<file path="config.mk">
export PLATFORM = asap7
export DESIGN_NAME = dependent_variable_encoding
export DESIGN_NICKNAME = d
export VERILOG_FILES = /design/src/rtl/dependent_variable_encoding.sv
export SDC_FILE = /design/constraint.sdc
export NUM_CORES = 1
export LEC_CHECK = 0
export BUFFER_PORTS_ARGS = -buffer_cell BUFx2_ASAP7_75t_R
export CAP_MARGIN = 20
export CORE_MARGIN = 1
export CORE_UTILIZATION = 64
export CORNER = TC
export DETAILED_ROUTE_END_ITERATION = 10
export PLACE_DENSITY = 0.88
export SYNTH_ARGS = -nofsm -noshare
export SYNTH_HDL_FRONTEND = slang
export SYNTH_SLANG_ARGS = --single-unit
</file>
<file path="constraint.sdc">
# times in ps, capacitances in fF
create_clock -name clk -period 1150 [get_ports clk]
set_input_delay 57.5 -clock clk [delete_from_list [all_inputs] [get_ports clk]]
set_output_delay 57.5 -clock clk [all_outputs]
set_load 5 [all_outputs]
</file>
<file path="src/rtl/dependent_variable_encoding.sv">
// Packs variable-length slice header fields (frame_num length from the SPS) MSB-first into 16-bit words.
// Optional macro DEPENDENT_VARIABLE_STOP_BIT_EN: a flush inserts a single 1 stop bit before zero alignment.
`ifndef FRAME_NUM_S
`define FRAME_NUM_S 4'd2
`endif

module dependent_variable_encoding (
   input  logic        clk,
   input  logic        reset,
   input  logic [3:0]  slice_header_state,
   input  logic [3:0]  log2_max_frame_num_minus4,
   input  logic [3:0]  fixed_len,
   input  logic [9:0]  field_value,
   input  logic        field_valid,
   output logic        field_ready,
   input  logic        flush_req,
   output logic [15:0] word_out,
   output logic        word_valid,
   input  logic        word_ready,
   output logic        flush_done,
   output logic        len_error
);

   localparam logic [2:0] S_RUN        = 3'd0;
   localparam logic [2:0] S_FLUSH_WAIT = 3'd1;
`ifdef DEPENDENT_VARIABLE_STOP_BIT_EN
   localparam logic [2:0] S_FLUSH_STOP = 3'd2;
`endif
   localparam logic [2:0] S_FLUSH_PAD  = 3'd3;
   localparam logic [2:0] S_DRAIN      = 3'd4;
   localparam logic [2:0] S_DONE       = 3'd5;

   logic [25:0] r_acc;
   logic [4:0]  r_count;
   logic [2:0]  r_state;
   logic        r_len_error;

   logic [4:0]  w_len;
   logic        w_len_legal;
   logic [9:0]  w_mask;
   logic [5:0]  w_app_shift;
   logic [25:0] w_field_bits;
   logic        w_field_fire;
   logic        w_word_fire;

   always_comb begin
      w_len = {1'b0, fixed_len};
      if (slice_header_state == `FRAME_NUM_S)
         w_len = {1'b0, log2_max_frame_num_minus4} + 5'd4;
   end

   assign w_len_legal  = (w_len <= 5'd10);
   assign w_mask       = ~(10'h3FF << w_len);
   // Count is at most 15 on accept and length at most 10, so the shift never underflows for legal fields.
   assign w_app_shift  = 6'd26 - {1'b0, r_count} - {1'b0, w_len};
   assign w_field_bits = {16'd0, field_value & w_mask} << w_app_shift;

   assign field_ready  = !reset && (r_state == S_RUN) && (r_count < 5'd16) && !flush_req;
   assign word_valid   = !reset && ((r_count >= 5'd16) || (r_state == S_DRAIN));
   assign word_out     = r_acc[25:10];
   assign flush_done   = !reset && (r_state == S_DONE);
   assign len_error    = r_len_error;

   assign w_field_fire = field_valid && field_ready;
   assign w_word_fire  = word_valid && word_ready;

   always_ff @(posedge clk) begin
      if (reset) begin
         r_acc       <= 26'd0;
         r_count     <= 5'd0;
         r_state     <= S_RUN;
         r_len_error <= 1'b0;
      end else begin
         if (w_word_fire) begin
            r_acc   <= {r_acc[9:0], 16'd0};
            r_count <= r_count - 5'd16;
         end else if (w_field_fire && w_len_legal) begin
            r_acc   <= r_acc | w_field_bits;
            r_count <= r_count + w_len;
         end
         if (w_field_fire && !w_len_legal)
            r_len_error <= 1'b1;

         case (r_state)
            S_RUN: begin
               if (flush_req)
                  r_state <= S_FLUSH_WAIT;
            end
            S_FLUSH_WAIT: begin
               if (r_count < 5'd16) begin
`ifdef DEPENDENT_VARIABLE_STOP_BIT_EN
                  r_state <= S_FLUSH_STOP;
`else
                  r_state <= S_FLUSH_PAD;
`endif
               end
            end
`ifdef DEPENDENT_VARIABLE_STOP_BIT_EN
            S_FLUSH_STOP: begin
               r_acc   <= r_acc | (26'd1 << (6'd25 - {1'b0, r_count}));
               r_count <= r_count + 5'd1;
               r_state <= S_FLUSH_PAD;
            end
`endif
            S_FLUSH_PAD: begin
               // A full word here is handed off by the shared transfer path before padding resumes.
               if (r_count == 5'd0) begin
                  r_state <= S_DONE;
               end else if (r_count != 5'd16) begin
                  r_count <= 5'd16;
                  r_state <= S_DRAIN;
               end
            end
            S_DRAIN: begin
               if (w_word_fire) begin
                  r_acc   <= 26'd0;
                  r_count <= 5'd0;
                  r_state <= S_DONE;
               end
            end
            S_DONE:  r_state <= S_RUN;
            default: r_state <= S_RUN;
         endcase
      end
   end

endmodule

</file>
=== Word-level counts from Yosys, hierarchy flattened ===
Index checks and enable logic that the tools add are counted.
Widths: inputs -> output; s select.

* Add/sub/neg operators: 5
* Magnitude comparators: 3
* Equality and inequality tests: 10
* Shift operators: 2
* Muxes and demuxes: 17
* Bitwise gates (word level): 3
* Reductions and logical operators: 16

{| class="wikitable"
|+ Operators by type and width
! operator !! count
|-
| $mux 26 || 4
|-
| $mux 5 || 6
|-
| $or 26x26->26 || 1
|-
| $shl 10x6->26 || 1
|-
| $mux 3 || 5
|-
| $pmux 3 s4 || 1
|-
| $and 10x10->10 || 1
|-
| $not 10->10 || 1
|-
| $pmux 5 s2 || 1
|-
| $shl 10x5->10 const A || 1
|-
| $logic_and 1x1->1 || 9
|-
| $eq 3x3->1 const B || 2
|-
| $ne 2x2->1 const B || 3
|-
| $sub 5x5->6 const A || 1
|-
| $sub 6x5->6 || 1
|-
| $add 4x3->5 const B || 1
|-
| $add 5x5->5 || 1
|-
| $ge 5x5->1 const B || 1
|-
| $le 5x4->1 const B || 1
|-
| $logic_not 5->1 || 1
|-
| $lt 5x5->1 const B || 1
|-
| $ne 5x5->1 const B || 1
|-
| $sub 5x5->5 const B || 1
|-
| $eq 4x2->1 const B || 1
|-
| 7 further kinds || 9
|}

* Register bits: 35
* Input port bits: 27
* Logic and storage cells: 60

=== Depth between registers and ports, before layout ===
Gate-level depths: netlist of the first run.

* Word-level depth: 11
* Mapped depth: 19

=== Least setup slack after synthesis of the first run ===
Ideal clock, no wire load.

* Path type: in2reg
* Start point: input port slice_header_state[0]
* End point: register r_acc[15]
* Arrival time: 622.4 ps
* Data required time: 1130.0 ps
* Path slack: 507.6 ps
* Cell stages on the path: 17
* Cell sequence: BUFx6f -> INVx2 -> BUFx3 -> AND4x1 -> NOR2x1 -> AND2x2 -> FAx1 -> OR3x1 -> AO21x1 -> AND2x2 -> FAx1 -> INVx1 -> AND3x1 -> BUFx3 -> AND3x1 -> OA21x2 -> AO21x1

* Cells in the longest elaborated chain, start to end: 11
* Elaborated cells between the ends (all ways): 14

{| class="wikitable"
|+ Ends and longest elaborated chain
! what !! line !! source
|-
| from (decl) || 10 || <nowiki>input logic [3:0] slice_header_state,</nowiki>
|-
| $eq 4x2->1 (no source line) * || - ||
|-
| $mux 5 * || 48 || <nowiki>if (slice_header_state == `FRAME_NUM_S)</nowiki>
|-
| $shl 10x5->10 || 53 || <nowiki>assign w_mask = ~(10'h3FF << w_len);</nowiki>
|-
| $not 10->10 || 53 ||
|-
| $and 10x10->10 || 56 || <nowiki>assign w_field_bits = {16'd0, field_value & w_mask} << w_app_shift;</nowiki>
|-
| $shl 10x6->26 || 56 ||
|-
| $or 26x26->26 || 78 || <nowiki>r_acc <= r_acc | w_field_bits;</nowiki>
|-
| $mux 26 * || 77 || <nowiki>end else if (w_field_fire && w_len_legal) begin</nowiki>
|-
| $mux 26 * || 74 || <nowiki>if (w_word_fire) begin</nowiki>
|-
| $mux 26 || 115 || <nowiki>if (w_word_fire) begin</nowiki>
|-
| $mux 26 * || 84 || <nowiki>case (r_state)</nowiki>
|-
| to (signal assigned) || 75 || <nowiki>r_acc <= {r_acc[9:0], 16'd0};</nowiki>
|-
| to (signal assigned) || 78 ||
|-
| to (decl) || 33 || <nowiki>logic [25:0] r_acc;</nowiki>
|}

Mark *: on every way between the ends. The rest lies on a longest branch, timed or not.
A chain may end at the register's enable or synchronous reset.

=== Worst setup path after layout of the first run ===
* Start point: input port slice_header_state[2]
* End point: register r_acc[15]

The elaborated chain is that of the path after synthesis.

==> flow_summary.yaml, run 1 <==
status:
  outcome: "finished, final reports clean"
logic_synthesis:
  yosys_warnings: 1
  ys_async_sr_fraction: 0
  synthCells: 432
  ys_types: 36
  synth_ff_type: "DFFHQNx1"
  synth-seq-cells: 35
  synth_nets: 464
  ys_seq_area_frac: 0.210
  avgSynthCellArea_sq_um: 0.112
  synth.cell_area_sq_um: 48.6
final_layout:
  finalNetCount: 472
  areaGrowthSynthToFinish_pct: 6.04
  final_core_util: 0.712
  fillers: 413
  drive_gt1_frac: 0.340
  multiInputGateArea_sq_um: 32.4
  diodes: 0
  seq_area_sq_um: 10.2
setup_path:
  r2r_cells: 11
  crit_chain: "BUFx2 > NOR2x1 > AND3x1 > AND2x2 > AOI21x1 > FAx1 > OR3x1 > AO21x1 > AND2x2 > FAx1 > INVx1 > AND3x1 > AND3x1 > OA21x2 > AO21x1"
  end_kind: "flip-flop"
  cpPeakStageDelay_ps: 131
  crit_top_cell: "AND3x1"
  cp-start-kind: "primary input"
  crit_arrival_ps: 742
  critical_path_required_ps: 1191
  path_class: "primary input to flip-flop"
  crit_end: "r_acc[15]"
  startpoint: "slice_header_state[2]"
  r2r_start: "r_count[0]"
  r2r_end: "r_acc[15]"
  crit_path_top_delay_cell: "FAx1"
  regToRegSetupSlack_ps: 530
  critPathMaxFanout: 11
placement:
  place_congestion: 0.576
  hpwl_um: 776
  io_buffer_count: 46
power:
  switching_power_mw: 0.0384
  p_int_mw: 0.0810
  fin_total_pwr_mw: 0.119
  p_seq_frac: 0.322
  swShare: 0.321
  power_frac_clock: 0.323
  leakage_nw: 45.3
  p_per_area_nw_per_um2: 2320
  ir_worst_vdd_mv: 0.699
  p_comb_frac: 0.355
timing:
  hold_viol: 0
  finClkSkew_ps: 4.71
  worst_slew_pin_slew_ps: 171
  slew_violations: 0
  rsz0062_at_grt: "no"
  finalSetupViolCount: 0
  fmax_ghz: 1.43
  max_slew_margin: 0.465
  setup_tns_ps: 0
  layout_min_cycle_time_ps: 701
  post-route-period-util: 0.609
clocking:
  cts_inserted_buffers: 5
  cts_buffer_depth: 2
  cts_sinks: 35
  cts_tree: "built"
  root_buffer: "BUFx2"
  h-tree-depth: 2
  cts_resized: 0
  cts_hold_buf: 0
  path_clk_slew_ps: 35
  clkLatencyLatePin_ps: 54
  postCtsSetupRepairBufs: 0
route:
  vias: 3918
  ant_nets: 0
  drt_iter0_drc: 111
  wl_per_cell_um: 1.94
  via_per_inst: 7.79
  drcViolationCount: 0
  firstDrtPassIters: 4
  finalWirelength_um: 978
die:
  die_h_um: 10.7
  coreArea_sq_um: 72.3
  io_pins: 47
  die_w_um: 10.7
  row_count: 31
  dieArea_sq_um: 115
  initial_core_util: 0.671
grt:
  grtUsageTotal: 0.107
  grt_pass1_vias: 3626
  grt_max_degree: 20
  overflow: 0
  grt_pass1_wl_um: 1620
flow_run:
  drv_cap: 0
worst_hold_path:
  hp-class: "primary input to flip-flop"
==> cells in the final DEF (no fill, tap or decap), types with 2 or more instances in the layout <==
master,netlist,routed
NAND2x1,12,12
OA21x2,21,21
BUFx24,0,2
INVx2,2,2
AND4x1,16,16
FAx1,5,5
OA31x2,6,6
AND2x2,27,27
DFFHQNx1,35,35
OR4x1,7,7
NOR2x1,14,14
XNOR2x2,6,6
AO31x2,5,5
AOI221x1,2,2
OA221x2,2,2
INVx1,47,47
OR3x1,29,29
OAI22x1,3,3
OA211x2,10,10
AND5x1,3,3
AND3x1,35,35
AOI21x1,8,8
OAI21x1,13,13
AO21x1,43,43
OR2x2,11,11
AO22x1,2,2
AO221x1,6,6
BUFx2,38,51
AO32x1,10,10
==> routing by layer <==
metal  vias up  wire length, um  global-route usage
M1        1534                -                   -
M2        2070              339               0.242
M3         286              484               0.222
M4          28              133              0.0357
M5           0               19              0.0180
M6           0                0                   0
M7           -                0                   0
==> power groups by stage <==
stage	sequential [mW]	combinational, mW	clock, mW
global route	0.0385	0.0440	0.0395
finish	0.0384	0.0424	0.0386
global placement	0.0400	0.0413	0
CTS	0.0384	0.0418	0.0385
floorplan	0.0395	0.0377	0
detailed placement	0.0401	0.0418	0
==> how the worst min path moves through the flow <==
stage          slack, ps  cells after the start         from        end
6_report              39                      3  field_valid  len_error
5_1_grt               37                      3  field_valid  len_error
4_1_cts               39                      3  field_valid  len_error
3_5_place_dp          57                      1     r_acc[0]   r_acc[0]
3_3_place_gp          56                      1     r_acc[4]   r_acc[4]
2_1_floorplan         55                      1     r_acc[4]   r_acc[4]
==> synth_stat cells, types with 3 or more instances <==
library cell,number,area share
AND3x1,35,0.063
AO21x1,43,0.077
INVx1,47,0.042
DFFHQNx1,35,0.21
AND4x1,16,0.034
OA21x2,21,0.044
AND2x2,27,0.049
AO221x1,6,0.018
AND5x1,3,0.0072
BUFx3,3,0.0054
AO32x1,10,0.024
OAI22x1,3,0.0090
OA211x2,10,0.024
OR3x1,29,0.052
OAI21x1,13,0.031
BUFx2,38,0.057
NAND2x1,12,0.022
AOI21x1,8,0.019
OR4x1,7,0.015
NOR2x1,14,0.025
OR2x2,11,0.020
AO31x2,5,0.024
FAx1,5,0.021
XNOR2x2,6,0.020
BUFx6f,5,0.015
OA31x2,6,0.027
==> cells by family (layout without fill, tap and decap cells) <==
| kind of cell | count (synthesis) | in the layout | share of synthesized area |
|---|---|---|---|
| AO/OA/AOI/OAI | 134 | 134 | 0.332 |
| AND/OR/NAND/NOR | 156 | 156 | 0.291 |
| buffers and inverters | 95 | 104 | 0.122 |
| adder cells (fa/ha/maj) | 5 | 5 | 0.0210 |
| XOR/XNOR | 7 | 7 | 0.0231 |
| flip-flops | 35 | 35 | 0.210 |
==> flip-flops by register name (all words and copies together) (netlist names) <==
name       cells
r_acc         26
r_count        5
r_state        3
len_error      1
==> worst max-delay path, delay by kind of cell <==
kind                       cells  cell delay, ps
buffers and inverters          2              90
AOI/OAI and AO/OA              4              78
and+or+nand+nor                7             315
adders and majority gates      2             198
==> layout make-up <==
class	count	area share
multi-input cells	302	0.630
well taps	62	0.0351
inverters	49	0.0422
clock buffers	8	0.0280
repair buffers	47	0.0668
flip-flops and latches	35	0.198
==> stage by stage <==
| step | instances | area [sq um] | setup slack (ps) | hold slack (ps) |
|---|---|---|---|---|
| after floorplan | 432 | 48.6 | 508 | 55.2 |
| after global placement | 495 | 50.0 | 421 | 56.5 |
| after global routing | 503 | 51.5 | 434 | 37.2 |
| after CTS | 503 | 51.5 | 462 | 39.0 |
| final | 503 | 51.5 | 449 | 39.0 |
| after detailed placement | 495 | 50.0 | 399 | 56.8 |
Power figures use the tool's default switching activity.
==> run 2: changes to the inputs <==
--- a/config.mk
+++ b/config.mk
@@ -8,10 +8,10 @@
 export BUFFER_PORTS_ARGS = -buffer_cell BUFx2_ASAP7_75t_R
 export CAP_MARGIN = 20
 export CORE_MARGIN = 1
-export CORE_UTILIZATION = 64
+export CORE_UTILIZATION = 59
 export CORNER = TC
 export DETAILED_ROUTE_END_ITERATION = 10
-export PLACE_DENSITY = 0.88
+export PLACE_DENSITY = 0.82
 export SYNTH_ARGS = -nofsm -noshare
 export SYNTH_HDL_FRONTEND = slang
 export SYNTH_SLANG_ARGS = --single-unit
==> constraint.sdc (replaced) <==
# times in ps, capacitances in fF
create_clock -name clk -period 649 [get_ports clk]
set_input_delay 32.45 -clock clk [delete_from_list [all_inputs] [get_ports clk]]
set_output_delay 32.45 -clock clk [all_outputs]
set_load 5 [all_outputs]
==> flow_summary.yaml, run 2 (synthesized netlist as in run 1, its figures left out) <==
status:
  outcome: "finished, final reports clean"
clocking:
  cts_inserted_buffers: 5
  h-tree-depth: 2
  clkLatencyLatePin_ps: 52
  root_buffer: "BUFx2"
  cts_resized: 0
  cts_buffer_depth: 2
  cts_tree: "built"
  cts_sinks: 35
  cts_hold_buf: 0
  postCtsSetupRepairBufs: 0
  path_clk_slew_ps: 31
die:
  initial_core_util: 0.604
  coreArea_sq_um: 80.4
  die_w_um: 11.1
  io_pins: 47
  dieArea_sq_um: 123
  die_h_um: 11.1
  row_count: 33
route:
  wl_per_cell_um: 1.94
  drcViolationCount: 0
  ant_nets: 0
  vias: 3928
  finalWirelength_um: 990
  drt_iter0_drc: 123
  firstDrtPassIters: 4
  via_per_inst: 7.70
final_layout:
  largestRegisters: "r_acc x26, r_count x5, r_state x3"
  layout_common_cells: "BUFx2, INVx1, AO21x1"
  diodes: 0
  final_cells: 510
  final_common_cell: "BUFx2"
  finalNetCount: 476
  drive_gt1_frac: 0.345
  final_area_sq_um: 51.2
  top_register: "r_acc"
  largest_reg_flops: 26
  final_core_util: 0.637
  areaGrowthSynthToFinish_pct: 5.44
timing:
  layout_min_cycle_time_ps: 559
  finalSetupViolCount: 0
  fmax_ghz: 1.79
  post-route-period-util: 0.861
  worst_slew_pin_slew_ps: 153
  hold_viol: 0
  hold_slack_ps: 17.5
  finClkSkew_ps: 4.99
  rsz0062_at_grt: "no"
  setup_tns_ps: 0
  max_slew_margin: 0.523
  slew_violations: 0
placement:
  place_inst: 503
  hpwl_um: 796
  io_buffer_count: 46
  place_congestion: 0.564
  dpl_cell_area_sq_um: 50.5
power:
  p_per_area_nw_per_um2: 3550
  ir_worst_vdd_mv: 1.14
  leakage_nw: 44.6
grt:
  grt_max_degree: 20
  overflow: 0
  grtUsageTotal: 0.0984
  grt_pass1_vias: 3497
  grt_pass1_wl_um: 1600
setup_path:
  startpoint: "slice_header_state[0]"
  crit_arrival_ps: 600
  cp-start-kind: "primary input"
  r2r_cells: 13
  r2r_end: "r_acc[18]"
  regToRegSetupSlack_ps: 129
  path_class: "primary input to flip-flop"
  r2r_start: "r_count[0]"
  crit_end: "r_acc[18]"
  critical_path_required_ps: 690
  end_kind: "flip-flop"
  critPathMaxFanout: 12
worst_hold_path:
  hp-class: "primary input to flip-flop"
flow_run:
  drv_cap: 0
==> run 2: layout make-up <==
cell class	count	area [sq um]
tap	66	1.92
fill	445	29.2
multi-input combinational	302	32.4
timing repair buffer	51	3.79
inverter	49	2.17
sequential	35	10.2
clock buffer	7	0.685
==> run 2: critical path, cell delays in order <==
cell     delay [ps]
BUFx2            29
INVx2            33
AND4x1           48
NOR2x1           29
AND2x2           30
FAx1             54
OR3x1            37
AO21x1           24
AND2x2           24
FAx1             20
XNOR2x2          33
XNOR2x2          35
XNOR2x2          38
AND3x1           57
AND3x1           35
AO21x1           16
OA21x2           21
==> run 2: how the worst min path moves through the flow <==
stage	startpoint	end	slack (ps)	cells after the start
after floorplan	r_acc[4]	r_acc[4]	55	1
after global placement	r_acc[4]	r_acc[4]	57	1
after detailed placement	r_acc[4]	r_acc[4]	57	1
after CTS	field_valid	len_error	16	3
after global routing	field_valid	len_error	15	3
final	field_valid	len_error	18	3
==> run 2: metal layers <==
| metal | global-route usage | up-vias | wire [um] |
|---|---|---|---|
| M3 | 0.205 | 302 | 495 |
| M2 | 0.227 | 2060 | 357 |
| M5 | 0.0218 | 0 | 21 |
| M7 | 0 | - | 0 |
| M6 | 0 | 0 | 0 |
| M1 | - | 1541 | - |
| M4 | 0.0200 | 25 | 115 |
==> run 2: power by group <==
part           switching (mW)  total, mW  internal [mW]
Combinational          0.0423     0.0759         0.0336
Sequential            0.00214     0.0681         0.0659
Clock                  0.0206     0.0376         0.0171
Total                  0.0650      0.182          0.117
==> run 2: stage by stage <==
step                      setup WS (ps)  power [mW]
after global placement             49.3       0.145
after CTS                          97.4       0.181
after floorplan                    31.6       0.137
after global routing               75.2       0.187
after detailed placement           38.7       0.146
final                              90.1       0.182
==> run 3: changes to the inputs <==
--- a/config.mk
+++ b/config.mk
@@ -11,7 +11,7 @@
 export CORE_UTILIZATION = 59
 export CORNER = TC
 export DETAILED_ROUTE_END_ITERATION = 10
-export PLACE_DENSITY = 0.82
+export PLACE_DENSITY_LB_ADDON = 0.12
 export SYNTH_ARGS = -nofsm -noshare
 export SYNTH_HDL_FRONTEND = slang
 export SYNTH_SLANG_ARGS = --single-unit
==> flow_summary.yaml, run 3 (synthesized netlist as in run 1, its figures left out) <==
status:
  outcome: "finished, final reports clean"
route:
  ant_nets: 0
  firstDrtPassIters: 4
  wl_per_cell_um: 1.93
  vias: 3895
  drt_iter0_drc: 94
  via_per_inst: 7.62
  finalWirelength_um: 986
  drcViolationCount: 0
placement:
  place_congestion: 0.574
  pre_cts_ws_ps: 34.9
  place_inst: 503
  dpl_cell_area_sq_um: 50.5
  hpwl_um: 803
  io_buffer_count: 46
setup_path:
  regToRegSetupSlack_ps: 124
  critical_path_required_ps: 693
  cp_num_cells: 17
  r2r_end: "r_acc[18]"
  end_kind: "flip-flop"
  critPathMaxFanout: 12
  path_class: "primary input to flip-flop"
  crit_arrival_ps: 602
  path_delay_family: "simple AND/OR/NAND/NOR gates"
  r2r_cells: 13
  crit_chain: "BUFx2 > INVx2 > AND4x1 > NOR2x1 > AND2x2 > FAx1 > OR3x1 > AO21x1 > AND2x2 > FAx1 > XNOR2x2 > XNOR2x2 > XNOR2x2 > AND3x1 > AND2x2 > AO21x1 > OA21x2"
  r2r_start: "r_count[0]"
  worst-path-buf-inv: 2
  cp-start-kind: "primary input"
  crit_end: "r_acc[18]"
  crit_path_top_delay_cell: "AND3x1"
  cpPeakStageDelay_ps: 58
  startpoint: "slice_header_state[0]"
clocking:
  path_clk_slew_ps: 35
  root_buffer: "BUFx2"
  cts_hold_buf: 0
  cts_resized: 0
  h-tree-depth: 2
  cts_sinks: 35
  postCtsSetupRepairBufs: 0
  cts_inserted_buffers: 5
  clkLatencyLatePin_ps: 53
  cts_tree: "built"
  cts_buffer_depth: 2
power:
  fin_total_pwr_mw: 0.183
  leakage_nw: 44.6
  ir_worst_vdd_mv: 0.903
  p_per_area_nw_per_um2: 3580
timing:
  layout_min_cycle_time_ps: 558
  rsz0062_at_grt: "no"
  finClkSkew_ps: 4.79
  post-route-period-util: 0.860
  fin_ws_ps: 91.0
  max_slew_margin: 0.510
  worst_slew_pin_slew_ps: 157
  hold_viol: 0
  fmax_ghz: 1.79
  setup_tns_ps: 0
  finalSetupViolCount: 0
  slew_violations: 0
  hold_slack_ps: 14.7
grt:
  grt_pass1_vias: 3535
  overflow: 0
  grtUsagem4: 0.0283
  grt-busiest-layer: "M2"
  grtUsageTotal: 0.0990
  grt_pass1_wl_um: 1610
  grt_max_degree: 20
  grt.m3_usage: 0.197
  grtUsagem2: 0.237
final_layout:
  layout_common_cells: "BUFx2, INVx1, AO21x1"
  areaGrowthSynthToFinish_pct: 5.56
  finalNetCount: 476
  final_cells: 511
  final_core_util: 0.638
  multiInputGateArea_sq_um: 32.4
  final_common_cell: "BUFx2"
  seq_area_sq_um: 10.2
  largestRegisters: "r_acc x26, r_count x5, r_state x3"
  diodes: 0
  fillers: 502
  drive_gt1_frac: 0.346
  final_area_sq_um: 51.2
  top_register: "r_acc"
  largest_reg_flops: 26
die:
  dieArea_sq_um: 123
  coreArea_sq_um: 80.4
  die_h_um: 11.1
  die_w_um: 11.1
  row_count: 33
  io_pins: 47
  initial_core_util: 0.604
flow_run:
  drv_cap: 0
worst_hold_path:
  hp-class: "primary input to flip-flop"
run 3: changes by cell type in the layout (fill, tap and decap cells not counted), sizes merged:
cell | previous run | this run
INV | 49 | 51
BUF | 58 | 57
run 3: worst min path at each step:
stage                     cells past startpoint        start  slack (ps)         to
after detailed placement                      1     r_acc[4]          57   r_acc[4]
after global routing                          3  field_valid          13  len_error
after floorplan                               1     r_acc[4]          55   r_acc[4]
after global placement                        1     r_acc[4]          56   r_acc[4]
final                                         3  field_valid          15  len_error
after CTS                                     3  field_valid          14  len_error
run 3: per-layer routing:
layer,wire [um],vias to the layer above
M4,108,24
M7,0,-
M5,15,0
M2,388,2078
M6,0,0
M3,472,251
M1,-,1542
run 3: worst reg2reg max path: stages, from the launching register on:
cell and delay, ps:
DFFHQNx1 81, AND2x2 37, FAx1 55, OR3x1 38
AO21x1 23, AND2x2 24, FAx1 20, XNOR2x2 33
XNOR2x2 35, XNOR2x2 39, AND3x1 59, AND2x2 34
AO21x1 18, OA21x2 21
run 3: where the power goes:
part,internal [mW],total (mW),switching [mW]
sequential,0.0659,0.0680,0.00212
combinational,0.0336,0.0756,0.0420
clock,0.0159,0.0398,0.0239
total,0.115,0.183,0.0681
run 3: cell type report:
cell class	instances	area share
Timing Repair Buffer	51	0.0740
Multi-Input combinational cell	302	0.632
Clock inverter	2	0.00341
Tap cell	66	0.0376
Clock buffer	6	0.0111
Inverter	49	0.0424
Sequential cell	35	0.199
